File: config.mk
export PLATFORM = asap7
export DESIGN_NAME = gnr_node_lut
export DESIGN_NICKNAME = d
export VERILOG_FILES = /design/src/rtl/gnr_node_lut.sv
export SDC_FILE = /design/constraint.sdc
export NUM_CORES = 1
export LEC_CHECK = 0
export BUFFER_PORTS_ARGS = -buffer_cell BUFx2_ASAP7_75t_R
export CAP_MARGIN = 5
export CELL_PAD_IN_SITES_DETAIL_PLACEMENT = 0
export CELL_PAD_IN_SITES_GLOBAL_PLACEMENT = 2
export CORE_MARGIN = 2
export CORE_UTILIZATION = 35
export CORNER = WC
export CTS_CLUSTER_DIAMETER = 5
export DETAILED_ROUTE_END_ITERATION = 7
export PLACE_DENSITY_LB_ADDON = 0.2
export SYNTH_ARGS = -nofsm -noshare
export SYNTH_HDL_FRONTEND = slang
export SYNTH_SLANG_ARGS = --single-unit
File: constraint.sdc
# times in ps, capacitances in fF
create_clock -name clk -period 550 [get_ports clk]
set_input_delay 27.5 -clock clk [delete_from_list [all_inputs] [get_ports clk]]
set_output_delay 27.5 -clock clk [all_outputs]
set_load 1 [all_outputs]
File: src/rtl/gnr_node_lut.sv
// Generic Boolean-network gene node: loadable truth table driving NUM_CH independent state lanes.
// Latency: state/changed/flip_cnt are registered, valid 1 cycle after the start edge.
// No backpressure: start is a strobe; lanes with a pending countdown skip starts until it expires.
module gnr_node_lut #(
  parameter int NUM_IN = 4,
  parameter int NUM_CH = 2,
  parameter int DIV_W  = 4,
  parameter int CNT_W  = 16
) (
  input  logic                      clk,
  input  logic                      rst,
  input  logic                      reset_nos,
  input  logic [NUM_CH-1:0]         init_state,
  input  logic [NUM_CH-1:0]         start,
  input  logic [NUM_CH*NUM_IN-1:0]  in_bits,
  input  logic [NUM_CH*DIV_W-1:0]   div,
  input  logic                      cfg_we,
  input  logic [(2**NUM_IN)-1:0]    cfg_data,
  output logic [NUM_CH-1:0]         state,
  output logic [NUM_CH-1:0]         changed,
  output logic [NUM_CH*CNT_W-1:0]   flip_cnt
);

  localparam int TBL_W = 2**NUM_IN;

  logic [TBL_W-1:0]  lut_q;
  logic [NUM_CH-1:0] state_q;
  logic [NUM_CH-1:0] changed_q;
  logic [DIV_W-1:0]  phase_q [NUM_CH];
  logic [CNT_W-1:0]  cnt_q   [NUM_CH];
  logic [NUM_CH-1:0] nxt;

  // Per-lane truth-table lookup; reads the currently held table, so a same-cycle write is not seen.
  always_comb begin
    nxt = '0;
    for (int c = 0; c < NUM_CH; c++) begin
      nxt[c] = lut_q[in_bits[c*NUM_IN +: NUM_IN]];
    end
  end

  // Truth-table storage: only rst clears it, reset_nos keeps the loaded function.
  always_ff @(posedge clk) begin
    if (rst) begin
      lut_q <= '0;
    end else if (cfg_we) begin
      lut_q <= cfg_data;
    end
  end

  // Lane state, update divider countdown, change pulse and saturating flip counter.
  always_ff @(posedge clk) begin
    if (rst) begin
      state_q   <= '0;
      changed_q <= '0;
      for (int c = 0; c < NUM_CH; c++) begin
        phase_q[c] <= '0;
        cnt_q[c]   <= '0;
      end
    end else begin
      for (int c = 0; c < NUM_CH; c++) begin
        if (reset_nos) begin
          state_q[c]   <= init_state[c];
          phase_q[c]   <= '0;
          changed_q[c] <= 1'b0;
          cnt_q[c]     <= '0;
        end else if (start[c]) begin
          if (phase_q[c] == '0) begin
            // Countdown expired: take the table value and reload the period sampled now.
            state_q[c]   <= nxt[c];
            phase_q[c]   <= div[c*DIV_W +: DIV_W];
            changed_q[c] <= (nxt[c] != state_q[c]);
            if ((nxt[c] != state_q[c]) && (cnt_q[c] != {CNT_W{1'b1}})) begin
              cnt_q[c] <= cnt_q[c] + CNT_W'(1);
            end
          end else begin
            phase_q[c]   <= phase_q[c] - DIV_W'(1);
            changed_q[c] <= 1'b0;
          end
        end else begin
          changed_q[c] <= 1'b0;
        end
      end
    end
  end

  assign state   = state_q;
  assign changed = changed_q;

  for (genvar g = 0; g < NUM_CH; g++) begin : g_cnt
    assign flip_cnt[g*CNT_W +: CNT_W] = cnt_q[g];
  end

endmodule
=== Word-level counts from Yosys, hierarchy flattened ===
Memories as Yosys holds them, arrays and structs flattened.
Index checks and enable logic that the tools add are counted.

* $add $sub $neg: 4
* $lt $le $gt $ge: 2
* Equality and inequality tests: 4
* Muxes and demuxes: 57
* Bitwise gates (word level): 14
* Reduce and logical (&&, ||, !) cells: 12

{| class="wikitable"
|+ Operators with widths
! kind !! count
|-
| two-way mux 16 bit || 4
|-
| two-way mux 1 bit || 45
|-
| adder 16 x 1 -> 16 bit, second input constant || 2
|-
| inequality test 16 bit, second input constant || 2
|-
| two-way mux 4 bit || 6
|-
| < comparator 4 x 5 -> 1 bit, second input constant || 2
|-
| OR 1 bit || 10
|-
| binary-select mux 1 bit (select 4 bit) || 2
|-
| logical NOT 4 bit || 2
|-
| nonzero test 2 bit || 4
|-
| OR reduction 4 bit || 2
|-
| subtractor 4 x 1 -> 4 bit, second input constant || 2
|-
| NOT 1 bit || 4
|-
| AND reduction 2 bit || 2
|-
| logical AND 1 bit || 2
|-
| inequality test 1 bit || 2
|}

* Register bits: 20
* Memory bits (writable): 40
* Input bits: 40
* Output and inout port bits: 36
* Memories: 2

{| class="wikitable"
|+ Memory list
! memory !! words !! bits a word !! read ports !! clocked after Yosys merged registers in !! wr ports !! line !! text
|-
| cnt_q || 2 || 16 || 2 || 0 || 2 || 30 || <nowiki>logic [CNT_W-1:0] cnt_q [NUM_CH];</nowiki>
|-
| phase_q || 2 || 4 || 2 || 0 || 2 || 29 || <nowiki>logic [DIV_W-1:0] phase_q [NUM_CH];</nowiki>
|}

=== Logic depth before layout (Yosys ltp) ===
Gate-level depths: netlist of the first run.

* Word-level depth: 11
* Depth in mapped cells: 11

=== Worst setup path before layout of the first run ===
Ideal clock, no wire load.

* Kind: reg-to-reg
* Start: mem cnt_q[0][3]
* End: mem cnt_q[0][9]
* Library setup time: 29.5 ps
* Arrival: 505.4 ps
* Data required time: 520.5 ps
* Path slack: 15.0 ps
* Stages on the path, launching flop included: 10
* Clock period less this slack: 535.0 ps
* Cells stage by stage: DFFHQNx1 OR5x2 OR5x1 BUFx6f OAI21x1 OR3x1 BUFx6f AND3x4 BUFx6f AO221x2

{| class="wikitable"
|+ RTL lines
! element !! line
|-
| from (decl) || 30
|}

==> impl_metrics.yaml, run 1 <==
placement:
  dp_slack_ps: 28.1
  port-buffer-count: 75
  dp_hpwl_mm: 1.03
  gp_congestion: 0.553
global_routing:
  grt_max_degree: 33
  grt_overflow_total: 0
  grtUsageTotal_pct: 5.60
  grt_pass1_wl_mm: 2.07
  first_global_vias: 4137
timing:
  tightest_slew_ps: 192
  min_period_ps: 526
  fmax_ghz: 1.90
  drv_slew: 0
  skew_ps: 7.19
  hold_ws_ps: 6.95
  report.final.hold_viol_count: 0
  max_slew_margin_pct: 39.9
  setup_tns_ps: 0
  setup_viol: 0
  timing.final.crit_share_pct: 95.6
  fin_ws_ps: 24.4
  grt_setup_unrepaired: "no"
setup_path:
  end_kind: "register"
  start_kind: "register"
  cp_data_arrival_time_ps: 609
  critPathRequiredTime_ps: 634
  cp_max_fo: 15
  path_class: "reg -> reg"
route:
  vias_per_cell: 6.85
  antenna_left: 0
  drc: 0
  drt_iter0_markers: 131
  firstDrtPassIters: 3
  routed_wl_mm: 1.32
  vias: 4344
  wl_per_cell_microns: 2.08
status:
  status: "finished, final reports clean"
logic_synthesis:
  synth_top_area_share_pct: 29.8
  synth_cells: 458
  yosysWarnings: 1
  synth.largest_area_cell: "DFFHQNx1"
  syn-cell-area_sq_um: 58.8
  synth_area_per_cell_sq_um: 0.128
  synthFlopType: "DFFHQNx1"
  ys_seq_elements: 60
  yosysSeqAreaShare_pct: 29.8
  syn_nets: 498
  synth_area_leaders: "DFFHQNx1 30%, AO211x2 7.1%, AOI211x1 6.5%"
  ys_async_sr_fraction_pct: 0
  synth.distinct_cells: 43
final_layout:
  layout-drive-gt1-share_pct: 50.9
  seqCellArea_sq_um: 17.5
  n_antenna_cell: 0
  n_fill_cell: 855
  fin_nets: 575
  syn_to_final_growth_pct: 15.2
  multi_input_area_sq_um: 34.4
power_and_ir_drop:
  p_per_area_mw_per_mm2: 3460
  ir_worst_vdd_mv: 1.06
  p_leak_uw: 0.825
  total_power_uw: 234
floorplanning:
  ioPinCount: 76
  row_count: 47
  die_w_microns: 17.0
  die_h_microns: 17.0
  fp.coreArea_sq_um: 164
  initial_core_util_pct: 35.9
  dieArea_sq_um: 288
cts:
  cts-htree-levels: 3
  cts_tree: "built"
  clk_pin_slew_ps: 34
  cts_buffer_depth: 2
  clk_latency_ps: 92
  cts_root_buffer: "BUFx4"
  numCtsBuffers: 9
  numClockSinks: 60
worst_hold_path:
  min-delay-path-class: "in -> reg"
job:
  cap_violations: 0
critical path: stages (launching register included):
cell	delay, ps
DFFHQNx1	96
OR5x2	87
OR5x1	93
OAI21x1	36
OR3x1	43
BUFx2	52
NAND2x2	41
AO221x2	65
per-layer routing:
metal  wire length, microns  vias to the layer above  global-route usage [%]
M6                        0                        0                       0
M4                       76                       59                    2.06
M7                        0                        -                       0
M3                      639                      160                    11.4
M5                       72                        0                    2.24
M1                        -                     1780                       -
M2                      533                     2345                    11.6
what timing repair did:
item                                    4_1_cts  5_1_grt
resized for setup                             0        0
hold buffers                                 26        3
setup buffers                                 0        0
hold endpoints to repair                     26        3
endpoints found under the setup margin        0        0
state kept, by name (all words and copies together) (netlist names):
name	flops
cnt_q	32
phase_q	8
changed	2
state	2
lut_q	16
power breakdown:
group | switching [uW] | internal [uW] | total, uW
Sequential | 3.91 | 105 | 109
Combinational | 19.6 | 21.4 | 41.6
Clock | 37.9 | 45.8 | 83.7
Total | 61.3 | 172 | 234
cell type report:
cell class / count / area share, %
inverter: 52 / 3.49
clock buffer: 14 / 2.54
multi-input combinational: 292 / 50.8
sequential: 60 / 25.9
clock inverter: 2 / 0.215
tap: 94 / 4.05
timing repair buffer: 120 / 13.0
logic make-up (layout without fill, tap and decap cells):
logic type / Yosys count / after routing / synth area share [%]
buffers and inverters: 106 / 188 / 11.7
flip-flops: 60 / 60 / 29.8
XOR/XNOR: 3 / 3 / 0.819
AO/OA/AOI/OAI: 146 / 146 / 35.0
AND/OR/NAND/NOR: 143 / 143 / 22.7
final timing paths:
check                        startpoint                     endpoint  slack [ps]  cells after the start
max           cnt_q[0][1]$_SDFFCE_PN0P_   cnt_q[0][12]$_SDFFCE_PN0P_          24                      7
min                              div[5]  phase_q[1][1]$_SDFFCE_PN0P_           7                      3
max reg2reg   cnt_q[0][1]$_SDFFCE_PN0P_   cnt_q[0][12]$_SDFFCE_PN0P_          24                      7
min reg2reg  cnt_q[0][15]$_SDFFCE_PN0P_   cnt_q[0][15]$_SDFFCE_PN0P_         102                      2
cells in the final DEF, fill, tap and decap left out, types with 4 or more instances in the layout:
cell type	netlist	layout
INVx3	2	4
DFFHQNx1	60	60
AND4x1	8	8
NAND2x1	32	32
AO221x1	6	6
OA211x2	30	30
OA33x2	4	4
BUFx4	0	9
AND3x1	9	9
AND2x2	35	35
INVx1	49	48
AOI211x1	22	22
NOR2x1	24	24
OAI21x1	6	6
OR3x1	10	10
AO211x2	18	18
OR2x2	7	7
AO221x2	8	8
BUFx2	37	120
AO33x2	4	4
AO32x1	8	8
OA21x2	17	17
AOI21x1	4	4
AO21x1	15	15
OR5x1	4	4
synth_stat cells, types with 2 or more instances:
cell / number
DFFHQNx1: 60
INVx1: 49
BUFx2: 37
AND2x2: 35
NAND2x1: 32
OA211x2: 30
NOR2x1: 24
AOI211x1: 22
AO211x2: 18
OA21x2: 17
AO21x1: 15
BUFx3: 10
OR3x1: 10
AND3x1: 9
AND4x1: 8
AO221x2: 8
AO32x1: 8
OR2x2: 7
AO221x1: 6
OAI21x1: 6
BUFx6f: 5
AO33x2: 4
AOI21x1: 4
OA33x2: 4
OR5x1: 4
NOR3x1: 3
OR4x1: 3
XNOR2x2: 3
INVx3: 2
OR4x2: 2
metrics by stage:
step | cell area, sq um | util, % | std cells
2_1_floorplan | 58.8 | - | 458
3_3_place_gp | 63.7 | 38.9 | 589
3_5_place_dp | 63.7 | 38.9 | 589
4_1_cts | 67.5 | 41.2 | 631
5_1_grt | 67.7 | 41.3 | 634
6_report | 67.7 | 41.3 | 634
(Power assumes the default switching activity.)
==> run 2, diff against run 1 <==
--- a/config.mk
+++ b/config.mk
@@ -10,5 +10,5 @@
 export CELL_PAD_IN_SITES_DETAIL_PLACEMENT = 0
 export CELL_PAD_IN_SITES_GLOBAL_PLACEMENT = 2
-export CORE_MARGIN = 2
+export CORE_MARGIN = 1
 export CORE_UTILIZATION = 35
 export CORNER = WC
@@ -16,4 +16,5 @@
 export DETAILED_ROUTE_END_ITERATION = 7
 export PLACE_DENSITY_LB_ADDON = 0.2
+export REMOVE_ABC_BUFFERS = 1
 export SYNTH_ARGS = -nofsm -noshare
 export SYNTH_HDL_FRONTEND = slang
==> constraint.sdc (replaced) <==
# times in ps, capacitances in fF
create_clock -name clk -period 550 [get_ports clk]
set_input_delay 0 -clock clk [delete_from_list [all_inputs] [get_ports clk]]
set_output_delay 0 -clock clk [all_outputs]
set_load 1 [all_outputs]
==> impl_metrics.yaml, run 2 (synthesis results as in run 1) <==
cts:
  clk_pin_slew_ps: 31
  cts_buffer_depth: 2
  cts_tree: "built"
  post_cts_resize_count: 0
  cts-htree-levels: 3
  cts_root_buffer: "BUFx4"
  numCtsBuffers: 9
  cts_setup_buffers: 0
  ctsHoldBuffers: 59
  numClockSinks: 60
  clk_latency_ps: 92
timing:
  min_period_ps: 528
  tightest_slew_ps: 194
  grt_setup_unrepaired: "no"
  fin_ws_ps: 21.6
  skew_ps: 6.64
  fmax_ghz: 1.89
  max_slew_margin_pct: 39.4
  drv_slew: 0
  setup_viol: 0
  setup_tns_ps: 0
  timing.final.crit_share_pct: 96.1
  report.final.hold_viol_count: 0
placement:
  gp_congestion: 0.557
  dp_slack_ps: 30.0
  postPlaceCellArea_sq_um: 63.8
  port-buffer-count: 75
  dp_hpwl_microns: 960
floorplanning:
  die_w_microns: 15.0
  fp.coreArea_sq_um: 164
  dieArea_sq_um: 224
  ioPinCount: 76
  die_h_microns: 15.0
  row_count: 47
  initial_core_util_pct: 35.9
setup_path:
  end_kind: "register"
  start_kind: "register"
  slowest_stage: "OR5x1"
  critPathRequiredTime_ps: 635
  cp_max_fo: 15
  worstSetupStartpoint: "cnt_q[0][2]$_SDFFCE_PN0P_"
  cp_top_family: "simple AND/OR/NAND/NOR gates"
  path_class: "reg -> reg"
  worst-path-buf-inv: 1
  cp_slowest_stage_delay_ps: 93
  rr_startpoint: "cnt_q[0][2]$_SDFFCE_PN0P_"
  cp_data_arrival_time_ps: 614
  crit_chain: "OR5x2 -> OR5x1 -> OAI21x1 -> OR3x1 -> BUFx2 -> NAND2x2 -> AO221x2"
route:
  wl_per_cell_microns: 1.89
  antenna_left: 0
  vias: 4507
  routed_wl_mm: 1.27
  vias_per_cell: 6.73
  drc: 0
  firstDrtPassIters: 4
  drt_iter0_markers: 131
final_layout:
  layout-drive-gt1-share_pct: 54.0
  n_fill_cell: 852
  utilization_pct: 42.8
  regMostFlops: "cnt_q"
  fin_area_sq_um: 70.0
  top_regs: "cnt_q x32, lut_q x16, phase_q x8"
  fin_nets: 612
  largest_reg_flops: 32
  n_antenna_cell: 0
  syn_to_final_growth_pct: 19.2
  final_common_cell: "BUFx2"
  mostFrequentLayoutCells: "159 x BUFx2, 60 x DFFHQNx1, 48 x INVx1"
power_and_ir_drop:
  p_leak_uw: 0.857
  ir_worst_vdd_mv: 1.03
  p_per_area_mw_per_mm2: 3230
global_routing:
  grtUsageTotal_pct: 7.06
  grt_pass1_wl_mm: 2.04
  grt_overflow_total: 0
  grt_max_degree: 33
  first_global_vias: 4368
job:
  cap_violations: 0
status:
  status: "finished, final reports clean"
worst_hold_path:
  min-delay-path-class: "in -> reg"
  worstHoldStart: "rst"
==> run 2: cell count changes in the layout (fill, tap and decap cells not counted), sizes merged <==
cell | before | now
BUF | 134 | 171
INV | 54 | 53
==> run 2: layer usage <==
metal  wire [microns]  vias to the layer above  part of all wire, %  global-route usage [%]
M3                645                      171                   51                    14.7
M1                  -                     1853                    -                       -
M4                 75                       60                  5.9                    2.87
M7                  0                        -                    0                       0
M2                487                     2423                   38                    14.1
M6                  0                        0                    0                       0
M5                 57                        0                  4.5                    2.67
==> run 2: worst min-delay path, stage by stage <==
cell and delay [ps]:
BUFx2 19, BUFx2 29, BUFx2 30, OR5x1 30, OAI21x1 12
==> run 2: where the power goes <==
group	switching (uW)	internal [uW]
registers	3.71	105
clock network	35.9	36.1
logic	20.5	23.8
total	60.1	165
==> run 2: final timing paths <==
path	end	slack, ps	cells after the start
worst max register to register	cnt_q[0][1]$_SDFFCE_PN0P_	22	7
worst max-delay path	cnt_q[0][1]$_SDFFCE_PN0P_	22	7
worst min register to register	cnt_q[0][15]$_SDFFCE_PN0P_	104	2
worst min-delay path	cnt_q[1][2]$_SDFFCE_PN0P_	7	5
==> run 2: area by class of cell <==
type | instances | area, sq um | area share [%]
Multi-Input combinational cell | 292 | 34.4 | 49.1
Sequential cell | 60 | 17.5 | 25.0
Timing Repair Buffer | 157 | 11.5 | 16.4
Tap cell | 94 | 2.74 | 3.91
Inverter | 52 | 2.36 | 3.37
Clock buffer | 14 | 1.46 | 2.08
Clock inverter | 1 | 0.0729 | 0.104
==> run 2: stage by stage <==
step                power (uW)  cells  hold slack (ps)
detailed placement         152    590             52.6
global placement           152    590             52.4
finish                     226    670             7.45
floorplan                  140    404             15.2
global route               234    670            0.130
CTS                        228    664             2.37
